$ cat src/rtl/tick_stopwatch.sv
// Tick-driven MM:SS stopwatch with start/stop/clear control and BCD digit outputs.
// Optional display-freeze (lap) feature is enabled by defining LAP_EN.
module tick_stopwatch #(
    parameter int unsigned TICKS_PER_SEC = 2
) (
    input  logic        clk,
    input  logic        reset_n,
    input  logic        tick,
    input  logic        start,
    input  logic        stop,
    input  logic        clear,
    input  logic        lap,
    output logic [15:0] bcd,
    output logic        running,
    output logic        wrap
);

    localparam int unsigned PreW = (TICKS_PER_SEC > 1) ? $clog2(TICKS_PER_SEC) : 1;
    localparam logic [PreW-1:0] PreMax = PreW'(TICKS_PER_SEC - 1);

    typedef enum logic [1:0] {StIdle, StRun, StPause} state_e;

    state_e          state_q, state_d;
    logic [PreW-1:0] pre_q, pre_d;
    logic [3:0]      sec_ones_q, sec_ones_d;
    logic [3:0]      sec_tens_q, sec_tens_d;
    logic [3:0]      min_ones_q, min_ones_d;
    logic [3:0]      min_tens_q, min_tens_d;
    logic            hold_q, hold_d;
    logic            wrap_d;
    logic            counted;

`ifdef LAP_EN
    always_comb begin
        hold_d = hold_q;
        if (clear) begin
            hold_d = 1'b0;
        end else if (lap && state_q != StIdle) begin
            hold_d = ~hold_q;
        end
    end
`else
    logic unused_lap;
    assign unused_lap = lap;
    assign hold_d     = 1'b0;
`endif

    assign counted = (state_q == StRun) && tick && !clear;

    // Command decode: clear > stop > start; stop outside RUN swallows start.
    always_comb begin
        state_d = state_q;
        if (clear) begin
            state_d = StIdle;
        end else if (stop) begin
            if (state_q == StRun) state_d = StPause;
        end else if (start) begin
            if (state_q != StRun) state_d = StRun;
        end
    end

    always_comb begin
        pre_d      = pre_q;
        sec_ones_d = sec_ones_q;
        sec_tens_d = sec_tens_q;
        min_ones_d = min_ones_q;
        min_tens_d = min_tens_q;
        wrap_d     = 1'b0;
        if (clear) begin
            pre_d      = '0;
            sec_ones_d = 4'd0;
            sec_tens_d = 4'd0;
            min_ones_d = 4'd0;
            min_tens_d = 4'd0;
        end else if (counted) begin
            if (pre_q == PreMax) begin
                pre_d = '0;
                if (sec_ones_q == 4'd9) begin
                    sec_ones_d = 4'd0;
                    if (sec_tens_q == 4'd5) begin
                        sec_tens_d = 4'd0;
                        if (min_ones_q == 4'd9) begin
                            min_ones_d = 4'd0;
                            if (min_tens_q == 4'd5) begin
                                min_tens_d = 4'd0;
                                wrap_d     = 1'b1;
                            end else begin
                                min_tens_d = min_tens_q + 4'd1;
                            end
                        end else begin
                            min_ones_d = min_ones_q + 4'd1;
                        end
                    end else begin
                        sec_tens_d = sec_tens_q + 4'd1;
                    end
                end else begin
                    sec_ones_d = sec_ones_q + 4'd1;
                end
            end else begin
                pre_d = pre_q + 1'b1;
            end
        end
    end

    always_ff @(posedge clk or negedge reset_n) begin
        if (!reset_n) begin
            state_q    <= StIdle;
            pre_q      <= '0;
            sec_ones_q <= 4'd0;
            sec_tens_q <= 4'd0;
            min_ones_q <= 4'd0;
            min_tens_q <= 4'd0;
            hold_q     <= 1'b0;
            bcd        <= 16'h0000;
            running    <= 1'b0;
            wrap       <= 1'b0;
        end else begin
            state_q    <= state_d;
            pre_q      <= pre_d;
            sec_ones_q <= sec_ones_d;
            sec_tens_q <= sec_tens_d;
            min_ones_q <= min_ones_d;
            min_tens_q <= min_tens_d;
            hold_q     <= hold_d;
            running    <= (state_d == StRun);
            wrap       <= wrap_d;
            // bcd already equals the live digits, so simply not loading it freezes them.
            if (!hold_d) begin
                bcd <= {min_tens_d, min_ones_d, sec_tens_d, sec_ones_d};
            end
        end
    end

endmodule

$ cat config.mk
export PLATFORM = asap7
export DESIGN_NAME = tick_stopwatch
export DESIGN_NICKNAME = d
export VERILOG_FILES = /design/src/rtl/tick_stopwatch.sv
export SDC_FILE = /design/constraint.sdc
export NUM_CORES = 1
export LEC_CHECK = 0
export BUFFER_PORTS_ARGS = -buffer_cell BUFx4_ASAP7_75t_R
export CAP_MARGIN = 5
export CORE_MARGIN = 1.5
export CORE_UTILIZATION = 35
export CORNER = BC
export CTS_CLUSTER_DIAMETER = 50
export DETAILED_ROUTE_END_ITERATION = 10
export HOLD_SLACK_MARGIN = 6.0
export PLACE_DENSITY = 0.66
export SKIP_LAST_GASP = 1
export SYNTH_ARGS = -nofsm -noshare
export SYNTH_HDL_FRONTEND = slang
export SYNTH_SLANG_ARGS = --single-unit
$ cat constraint.sdc
# times in ps, capacitances in fF
create_clock -name clk -period 220 [get_ports clk]
set_input_delay 44 -clock clk [delete_from_list [all_inputs] [get_ports clk]]
set_output_delay 44 -clock clk [all_outputs]
set_load 0.5 [all_outputs]
Word-level counts from Yosys, hierarchy flattened
Index checks and enable logic that the tools add are counted.
{ "word_totals": {"word_cells": 62, "inputBits": 7, "out_inout_bits": 18, "reg_bits": 37} }
{ "op_classes": {"muxes": 37, "n_eq_ne": 7, "reduce_logical": 4, "n_addsub": 5} }
{ "ops": {"columns": ["op", "n"], "rows": [
  ["4-bit 2-to-1 mux", 22],
  ["4-bit by 1-bit adder with 4-bit output (second input constant)", 4],
  ["1-bit 2-to-1 mux", 10],
  ["2-bit 2-to-1 mux", 5],
  ["4-bit by 3-bit equality test with 1-bit output (second input constant)", 2],
  ["4-bit equality test (second input constant)", 2],
  ["2-bit by 1-bit equality test with 1-bit output (second input constant)", 2],
  ["1-bit logical AND", 2],
  ["2-bit by 1-bit != test with 1-bit output (second input constant)", 1],
  ["2-bit nonzero test", 1],
  ["1-bit adder (second input constant)", 1],
  ["1-bit zero test", 1]
]} }

Depth between registers and ports, before layout
Gate-level depths: netlist of run 1.
{ "depth": {"depth_word": 8, "depth_mapped": 6, "depth_no_buf": 5} }

Least setup slack after synthesis of run 1
Ideal clock, no wire load.
{ "synth_timing": {"path_kind": "reg2reg", "start": "register sec_ones_q[0]", "end": "register min_tens_q[1]", "required_ps": 205.3, "slack_ps": 39.8, "setup_ps": 14.7, "arrival_time_ps": 165.5, "path_stages_with_launch": 6, "period_less_slack_ps": 180.2, "n_path_buf": 0, "cell_sequence": "DFFASRHQNx1 -> INVx2 -> AND4x1 -> AND4x2 -> OA211x2 -> OA21x2"} }
{ "synth_via": {"elab_chain_cells": 5} }
{ "synth_lines": {"columns": ["element", "line_no", "text"], "rows": [
  ["from (decl)", "25", "logic [3:0] sec_ones_q, sec_ones_d;"],
  ["from (signal assigned)", "120", "sec_ones_q <= sec_ones_d;"],
  ["4-bit equality test", "78", "if (sec_ones_q == 4'd9) begin"],
  ["4-bit 2-to-1 mux", "78", null],
  ["4-bit 2-to-1 mux", "76", "if (pre_q == PreMax) begin"],
  ["4-bit 2-to-1 mux", "75", "end else if (counted) begin"],
  ["4-bit 2-to-1 mux", "69", "if (clear) begin"],
  ["to (signal assigned)", "123", "min_tens_q <= min_tens_d;"],
  ["to (decl)", "28", "logic [3:0] min_tens_q, min_tens_d;"]
]} }
No other way between the ends.
A chain may end at the register's enable or synchronous reset.

Final worst setup path of run 1
Same ends and word-level chain as after synthesis.

==> run_results.csv, run 1 <==
group,metric,value,unit
clocking,cts_num_sinks,21,
pwr,peakVddDrop,2.06,mV
global_route,gr-usage-all-layers,4.58,%
finish,fin_util,46.1,%
clocking,cts_setup_buffers,0,
die,core,50.8,um^2
synthesis,yosysSeqAreaShare,43.2,%
synthesis,synth_compound_area_share,13.0,%
global_route,grt_pass1_wl,601,um
critical_path,startpoint_type,"register",
place,finalWeightedCongestion,0.497,
die,initial_utilization,36.3,%
global_route,grt_pass1_vias,1280,
critical_path,crit_required,243,ps
sta,whs,10.6,ps
finish,antenna_cells,0,
sta,setup_viol,0,
global_route,grtUsagem2,9.51,%
drt,routedWlPerCell,1.58,um
synthesis,synth_area,18.4,um^2
sta,finalSetupTns,0,ps
sta,hold_violations,0,
place,dpl-instance-area,23.1,um^2
synthesis,ys.flop_type,"DFFASRHQNx1",
die,dieWidth,10.3,um
place,port-buffer-count,23,
clocking,cts_made_buffers,3,
finish,final_area,23.4,um^2
critical_path,critPathMaxFanout,7,
clocking,cts_max_path_buffers,2,
drt,antenna_left,0,
finish,syn_to_final_growth,27.1,%
global_route,grt_remaining_overflow,0,
drt,drt_iter0_drc,8,
drt,vias,1384,
run_status,status,"finished clean",
synthesis,async_reset_ff_share,100,%
sta,min_period_over_period,89.0,%
pwr,cellLeakagePower,11.8,nW
synthesis,yosysUniqueCellTypes,31,
clocking,clock_latency,35,ps
finish,fin_nets,187,
clocking,htreeDepth,1,
critical_path,crit_arrival,219,ps
finish,drive_gt1_share,35.2,%
synthesis,syn_inst,132,
pwr,p_int,0.114,mW
global_route,grt_max_degree,22,
synthesis,syn_avg_cell_area,0.140,um^2
clocking,clk_pin_slew,27,ps
pwr,p_per_area,7480,mW/mm^2
place,post-place-ws,22.3,ps
flow_run,maxCapViolations,0,
sta,drv_slew,0,
pwr,p_sw,0.0610,mW
sta,slew_headroom,86.1,%
sta,skew,3.03,ps
drt,drt-pass1-iter-count,2,
drt,post-route-drc-count,0,
sta,period_needed,196,ps
finish,fillerInstances,265,
pwr,switching_share,34.8,%
global_route,use_m3,9.31,%
critical_path,crit_path_end_kind,"register",
die,die_h,10.3,um
pwr,pwr-share-comb,13.2,%
die,rows,26,
clocking,cts_tree,"done",
sta,fmax,5.11,GHz
pwr,pwr-share-clk,39.8,%
synthesis,yosysWarnings,1,
drt,drt_wl_total,366,um
synthesis,synth_xor_xnor_area_share,5.30,%
synthesis,synth_comb_area_leader,"simple AND/OR/NAND/NOR gates",
synthesis,synth_seq_cells,21,
die,dieArea,105,um^2
clocking,root_buffer,"BUFx2",
critical_path,crit_type,"reg2reg",
sta,tightest_slew,44.6,ps
place,hpwl,287,um
hold_path,hp-class,"in2async",
drt,viasPerCell,5.99,
global_route,grt_busiest_layer,"M2",
synthesis,synthAdderAreaFrac,0,%
sta,layout_setup_ws,24.3,ps
global_route,use_m4,1.98,%
die,top_level_ports,25,
sta,rsz0062_at_grt,"false",
clocking,cts-hold-fix-buffers,0,
synthesis,synthSimpleGateAreaFrac,30.6,%
pwr,p_seq_share,47.1,%
clocking,cts-resized-gates,0,
-- cell type report --
cell class,count,area (um^2),area share (%)
Multi-Input combinational cell,85,9.01,38.5
Timing Repair Buffer,26,2.61,11.1
Tap cell,52,1.52,6.47
Tie cell,21,0.919,3.92
Clock buffer,4,0.292,1.24
Sequential cell,21,7.96,34.0
Inverter,22,1.12,4.79
-- layer usage --
metal,wire length [um],part of all wire [%],vias up
M1,-,-,530
M2,142,39,779
M3,184,50,59
M4,29,7.9,16
M5,9,2.5,0
M6,0,0,0
M7,0,0,-
-- cells by family (layout without fill, tap and decap cells) --
group           count (synthesis)  after routing
other cells                     1             21
simple gates                   56             56
buf+inv                        25             52
compound gates                 23             23
flops                          21             21
xor+xnor                        6              6
-- worst max-delay path: stages, from the launching register on --
cell         delay, ps
DFFASRHQNx1         58
INVx2               16
AND4x1              37
AND4x2              36
OA211x2             22
OA21x2              15
-- power groups by stage --
stage	sequential, mW	combinational [mW]	clock (mW)
final	0.0825	0.0231	0.0697
after global routing	0.0827	0.0245	0.0746
after CTS	0.0825	0.0233	0.0709
after detailed placement	0.0853	0.0232	0
after global placement	0.0852	0.0229	0
after floorplan	0.0850	0.0141	0
-- stage by stage --
stage               std cells  power, mW
global route              231      0.182
floorplan                 152     0.0991
CTS                       231      0.177
finish                    231      0.175
detailed placement        227      0.109
global placement          227      0.108
-- synthesized netlist by cell type (5+ instances only) --
master,number,area share [%]
AND2x2,7,3.3
AND3x1,5,2.4
AND4x1,6,3.3
AO21x1,8,3.8
DFFASRHQNx1,21,43
INVx1,14,3.3
INVx2,7,2.2
NAND2x1,6,2.8
NOR2x1,7,3.3
OA21x2,5,2.8
OR4x1,11,6.1
XNOR2x2,5,4.4
-- layout by cell type, fill, tap and decap left out, types with 5 or more instances in the layout --
cell type     n
AO21x1        8
NAND2x1       6
AND3x1        5
TIEHIx1      21
OR4x1        11
DFFASRHQNx1  21
BUFx4        23
XNOR2x2       5
AND4x1        6
NOR2x1        7
INVx2         7
INVx1        14
OA21x2        5
AND2x2        7
-- worst paths after layout --
path	startpoint	to	cells past startpoint	slack, ps
worst max-delay path	sec_ones_q[0]	min_tens_q[1]	5	24
worst min register to register	bcd[3]	bcd[3]	2	56
min in group clk	clear	bcd[3]	2	18
worst max register to register	sec_ones_q[0]	min_tens_q[1]	5	24
worst min-delay path	reset_n	bcd[11]	1	11
max in group asynchronous	reset_n	sec_tens_q[1]	1	196
-- flip-flops by register name, summed over array words and instances, names as in the netlist --
signal,cells
min_tens_q,3
sec_tens_q,3
min_ones_q,3
state_q,2
wrap,1
pre_q,1
sec_ones_q,3
running,1
bcd,4
(Power assumes the default switching activity.)
==> run 2: changes to the inputs <==
Settings changed: CTS_BUF_LIST from default to BUFx8_ASAP7_75t_R.
==> run 2 against run 1 <==
  * Maximum frequency rose by 1.0%
  * Global-route usage about the same
  * Final cell count is the same
  * Die area stayed put
  * Core utilization increased by 0.55 points
  * Combinational power barely moved
  * Setup slack gained 2.0 ps
  * Sequential share of layout area shrank 0.40 points
==> run_results.csv, run 2 (synthesis results as in run 1) <==
group,metric,value,unit
die,initial_utilization,36.3,%
critical_path,crit_required,241,ps
drt,drt_iter0_drc,8,
clocking,cts_max_path_buffers,2,
drt,drt_wl_total,367,um
critical_path,crit_arrival,215,ps
pwr,p_per_area,9140,mW/mm^2
clocking,cts_setup_buffers,0,
drt,viasPerCell,5.98,
drt,routedWlPerCell,1.59,um
critical_path,startpoint_type,"register",
finish,regMostFlops,"bcd",
sta,rsz0062_at_grt,"false",
sta,finalSetupTns,0,ps
flow_run,maxCapViolations,0,
critical_path,critPathMaxStageDelay,54,ps
finish,largest_reg_flops,4,
die,dieWidth,10.3,um
pwr,peakVddDrop,2.67,mV
place,hpwl,287,um
clocking,root_buffer,"BUFx8",
die,dieArea,105,um^2
hold_path,hp-class,"in2async",
drt,drt-pass1-iter-count,2,
place,finalWeightedCongestion,0.497,
sta,slew_headroom,86.1,%
finish,layout_common_cells,"BUFx4 (23), DFFASRHQNx1 (21), TIEHIx1 (21)",
critical_path,crit_path_end_kind,"register",
drt,antenna_left,0,
global_route,grt_pass1_wl,600,um
critical_path,crit_slowest_cell,"DFFASRHQNx1",
critical_path,critPathTopFamily,"simple AND/OR/NAND/NOR gates",
clocking,cts_num_sinks,21,
pwr,cellLeakagePower,12.1,nW
finish,fillerInstances,264,
clocking,clk_pin_slew,12,ps
drt,vias,1382,
global_route,grt_pass1_vias,1284,
clocking,cts_tree,"done",
global_route,grt_remaining_overflow,0,
finish,syn_to_final_growth,28.6,%
clocking,cts-resized-gates,0,
critical_path,critPathBufInv,1,
critical_path,critPathMaxFanout,7,
die,die_h,10.3,um
critical_path,path_cells,"INVx2 -> AND4x1 -> AND4x2 -> OA211x2 -> OA21x2",
die,core,50.8,um^2
finish,fin_nets,187,
die,rows,26,
clocking,cts-hold-fix-buffers,0,
clocking,clock_latency,34,ps
place,port-buffer-count,23,
sta,period_needed,194,ps
die,top_level_ports,25,
global_route,grt_max_degree,22,
sta,drv_slew,0,
run_status,status,"finished clean",
sta,skew,1.23,ps
clocking,cts_made_buffers,3,
finish,final_common_cell,"BUFx4",
finish,drive_gt1_share,34.6,%
drt,post-route-drc-count,0,
critical_path,crit_type,"reg2reg",
pwr,power,0.217,mW
sta,min_period_over_period,88.1,%
global_route,gr-usage-all-layers,4.56,%
clocking,htreeDepth,1,
sta,tightest_slew,44.6,ps
sta,hold_violations,0,
sta,fmax,5.16,GHz
finish,antenna_cells,0,
sta,setup_viol,0,
[run 2: changes by cell type in the layout (fill, tap and decap cells not counted)]
cell,change
INVx1,+1
BUFx2,-4
BUFx8,+3
[run 2: worst reg2reg max path, stage delays in order, from the launching register on]
cell and delay [ps]:
DFFASRHQNx1 54, INVx2 16, AND4x1 37, AND4x2 37, OA211x2 22, OA21x2 15
[run 2: layout make-up]
type,count,area (um^2),share of cell area [%]
Sequential cell,21,7.96,33.6
Timing Repair Buffer,26,2.61,11.0
Multi-Input combinational cell,85,9.01,38.0
Tie cell,21,0.919,3.87
Tap cell,52,1.52,6.40
Inverter,22,1.12,4.74
Clock buffer,3,0.525,2.21
Clock inverter,1,0.0437,0.185
[run 2: metrics by stage]
stage | cells | util, % | hold slack [ps] | area (um^2) | setup WS, ps
after floorplan | 152 | - | 27.1 | 19.3 | 39.8
after global placement | 227 | 45.6 | 53.1 | 23.1 | 22.7
after detailed placement | 227 | 45.6 | 52.9 | 23.1 | 22.3
after CTS | 231 | 46.7 | 15.9 | 23.7 | 26.3
after global routing | 231 | 46.7 | 16.4 | 23.7 | 21.3
final | 231 | 46.7 | 15.7 | 23.7 | 26.3
[run 2: per-layer routing]
| layer | routed length (um) | global-route usage, % | part of all wire [%] | vias up |
|---|---|---|---|---|
| M1 | - | - | - | 530 |
| M6 | 0 | 0 | 0 | 0 |
| M3 | 186 | 9.31 | 51 | 58 |
| M7 | 0 | 0 | 0 | - |
| M2 | 143 | 9.51 | 39 | 778 |
| M4 | 28 | 1.86 | 7.6 | 16 |
| M5 | 9 | 1.48 | 2.5 | 0 |
[run 2: path summary, 6_finish.rpt]
check	startpoint	endpoint	slack, ps	cells after the start
min in group clk	clear	bcd[3]	21	2
hold reg to reg	bcd[3]	bcd[3]	56	2
hold / removal	reset_n	bcd[11]	16	1
max in group asynchronous	reset_n	sec_tens_q[1]	194	1
setup reg to reg	sec_ones_q[0]	min_tens_q[1]	26	5
setup / recovery	sec_ones_q[0]	min_tens_q[1]	26	5
[run 2: power by group]
group	total, mW	switching, mW	internal (mW)
registers	0.0834	0.00170	0.0817
logic	0.0231	0.0140	0.00912
clock network	0.110	0.0472	0.0630
==> run 3: changes to the inputs <==
Settings changed: ABC_AREA from default to 1, PLACE_DENSITY 0.66 to 0.65.
==> run 3 against run 2 <==
  * Setup slack improved by 14 ps
  * Critical path depth decreased by 3
  * Register-to-register slack improved by 20 ps
  * Combinational power about the same
  * Clock skew increased by 0.67 ps
  * Largest power group unchanged
==> run_results.csv, run 3 <==
group,metric,value,unit
synthesis,synth_top_area_share,37.6,%
clocking,cts-resized-gates,0,
drt,vias,1323,
sta,finalSetupTns,0,ps
drt,drt_wl_total,344,um
critical_path,crit_type,"reg2out",
drt,drt-pass1-iter-count,2,
finish,drive_gt1_share,31.6,%
critical_path,crit_slowest_cell,"DFFASRHQNx1",
sta,whs,14.7,ps
place,hpwl,280,um
drt,wl_m3,167,um
global_route,gr-usage-all-layers,3.97,%
finish,fin_nets,204,
clocking,cts_made_buffers,3,
place,dp.cells,248,
pwr,p_per_area,8090,mW/mm^2
finish,fillerInstances,329,
die,dieWidth,10.8,um
global_route,grt_max_degree,22,
drt,drt_iter0_drc,32,
die,dieArea,116,um^2
die,initial_utilization,36.3,%
finish,largest_reg_flops,4,
finish,layout_common_cells,"INVx1 (23), BUFx4 (23), NOR2x1 (21), DFFASRHQNx1 (21), TIEHIx1 (21)",
critical_path,crit_arrival,135,ps
synthesis,yosysWarnings,1,
synthesis,yosys.area.top_type,"DFFASRHQNx1",
synthesis,synth.most_common_cell,"INVx1",
clocking,cts_max_path_buffers,2,
global_route,grt_pass1_wl,589,um
place,post-place-ws,27.8,ps
run_status,status,"finished clean",
critical_path,crit_path_end_kind,"primary output",
clocking,clock_latency,35,ps
drt,routedWlPerCell,1.37,um
sta,layout_setup_ws,40.7,ps
sta,rsz0062_at_grt,"false",
sta,drv_slew,0,
drt,antenna_left,0,
sta,hold_violations,0,
clocking,cts_setup_buffers,0,
clocking,root_buffer,"BUFx8",
global_route,grt_remaining_overflow,0,
clocking,cts_tree,"done",
sta,fmax,5.58,GHz
clocking,htreeDepth,1,
synthesis,yosysUniqueCellTypes,28,
critical_path,critPathMaxFanout,4,
synthesis,syn_inst,150,
critical_path,critPathMaxStageDelay,58,ps
critical_path,critPathTopFamily,"flip-flops",
drt,m4_length,16,um
pwr,peakVddDrop,2.60,mV
synthesis,async_reset_ff_share,100,%
clocking,cts_num_sinks,21,
synthesis,synth_area_leaders,"DFFASRHQNx1 (38%), NOR2x1 (8.7%), XOR2x2 (7.6%)",
synthesis,synth_seq_cells,21,
pwr,cellLeakagePower,13.5,nW
drt,viasPerCell,5.25,
sta,period_needed,179,ps
synthesis,synth_common_cells,"INVx1 (22), DFFASRHQNx1 (21), NOR2x1 (21)",
critical_path,critPathBufInv,2,
global_route,grt_pass1_vias,1321,
sta,setup_viol,0,
place,port-buffer-count,23,
critical_path,startpoint_type,"register",
synthesis,syn_avg_cell_area,0.141,um^2
sta,tightest_slew,49.9,ps
sta,skew,1.89,ps
finish,multi_input_area,11.5,um^2
drt,post-route-drc-count,0,
flow_run,maxCapViolations,0,
finish,regMostFlops,"bcd",
die,die_h,10.8,um
place,finalWeightedCongestion,0.520,
finish,regArea,7.96,um^2
clocking,cts-hold-fix-buffers,0,
critical_path,crit_required,176,ps
finish,stdcell_count,252,
sta,slew_headroom,84.4,%
hold_path,hp-class,"in2async",
finish,antenna_cells,0,
synthesis,synth_area,21.2,um^2
finish,syn_to_final_growth,25.1,%
clocking,clk_pin_slew,13,ps
synthesis,ys.flop_type,"DFFASRHQNx1",
die,top_level_ports,25,
die,rows,28,
sta,min_period_over_period,81.5,%
synthesis,yosysSeqAreaShare,37.6,%
die,core,58.4,um^2
drt,wl_m2,147,um
critical_path,path_cells,"INVx1 -> BUFx4",
==> run 3: through the flow <==
stage / utilization (%) / area [um^2] / power, mW
CTS: 45.4 / 26.5 / 0.217
detailed placement: 44.4 / 25.9 / 0.106
finish: 45.4 / 26.5 / 0.214
floorplan: - / 22.0 / 0.0981
global route: 45.4 / 26.5 / 0.222
global placement: 44.4 / 25.9 / 0.106
==> run 3: final cells by class <==
| type | count | share of cell area, % |
|---|---|---|
| clock buffers | 3 | 1.98 |
| flip-flops and latches | 21 | 30.0 |
| tie cells | 21 | 3.47 |
| clock inverters | 1 | 0.165 |
| multi-input cells | 97 | 43.4 |
| inverters | 29 | 5.56 |
| repair buffers | 24 | 9.19 |
| well taps | 56 | 6.16 |
==> run 3: final timing paths <==
| kind | startpoint | slack (ps) | end | cells after the start |
|---|---|---|---|---|
| min in group clk | stop | 30 | state_q[1] | 2 |
| min reg2reg | min_ones_q[2] | 41 | min_ones_q[2] | 1 |
| max reg2reg | sec_ones_q[0] | 46 | bcd[15] | 6 |
| max in group asynchronous | reset_n | 194 | sec_ones_q[0] | 1 |
| max | sec_ones_q[0] | 41 | bcd[0] | 2 |
| min | reset_n | 15 | min_ones_q[2] | 1 |
==> run 3: logic make-up after synthesis <==
| family | Yosys count | synth area share [%] |
|---|---|---|
| AO/OA/AOI/OAI | 24 | 13.0 |
| XOR/XNOR | 11 | 8.33 |
| buffers and inverters | 31 | 7.85 |
| flip-flops | 21 | 37.6 |
| other | 1 | 0.207 |
| AND/OR/NAND/NOR | 62 | 33.0 |
==> run 3: worst reg2reg max path: stages (launching register included) <==
cell and delay (ps):
DFFASRHQNx1 57, NOR2x2 19, NAND3x2 16, INVx1 18
AOI21x1 25, OAI21x1 16, NAND2x2 11
==> run 3: per-layer routing <==
| metal | up-vias | share of wire [%] | GRT usage [%] |
|---|---|---|---|
| M3 | 47 | 49 | 7.56 |
| M4 | 16 | 4.7 | 1.38 |
| M6 | 0 | 0 | 0 |
| M7 | - | 0 | 0 |
| M5 | 0 | 3.5 | 1.14 |
| M1 | 528 | - | - |
| M2 | 732 | 43 | 9.27 |
==> run 3: report_power, final <==
group	switching (mW)	internal [mW]	leakage, nW
sequential	0.000745	0.0799	2.09
combinational	0.0163	0.00664	10.9
clock	0.0477	0.0631	0.473
total	0.0648	0.150	13.5
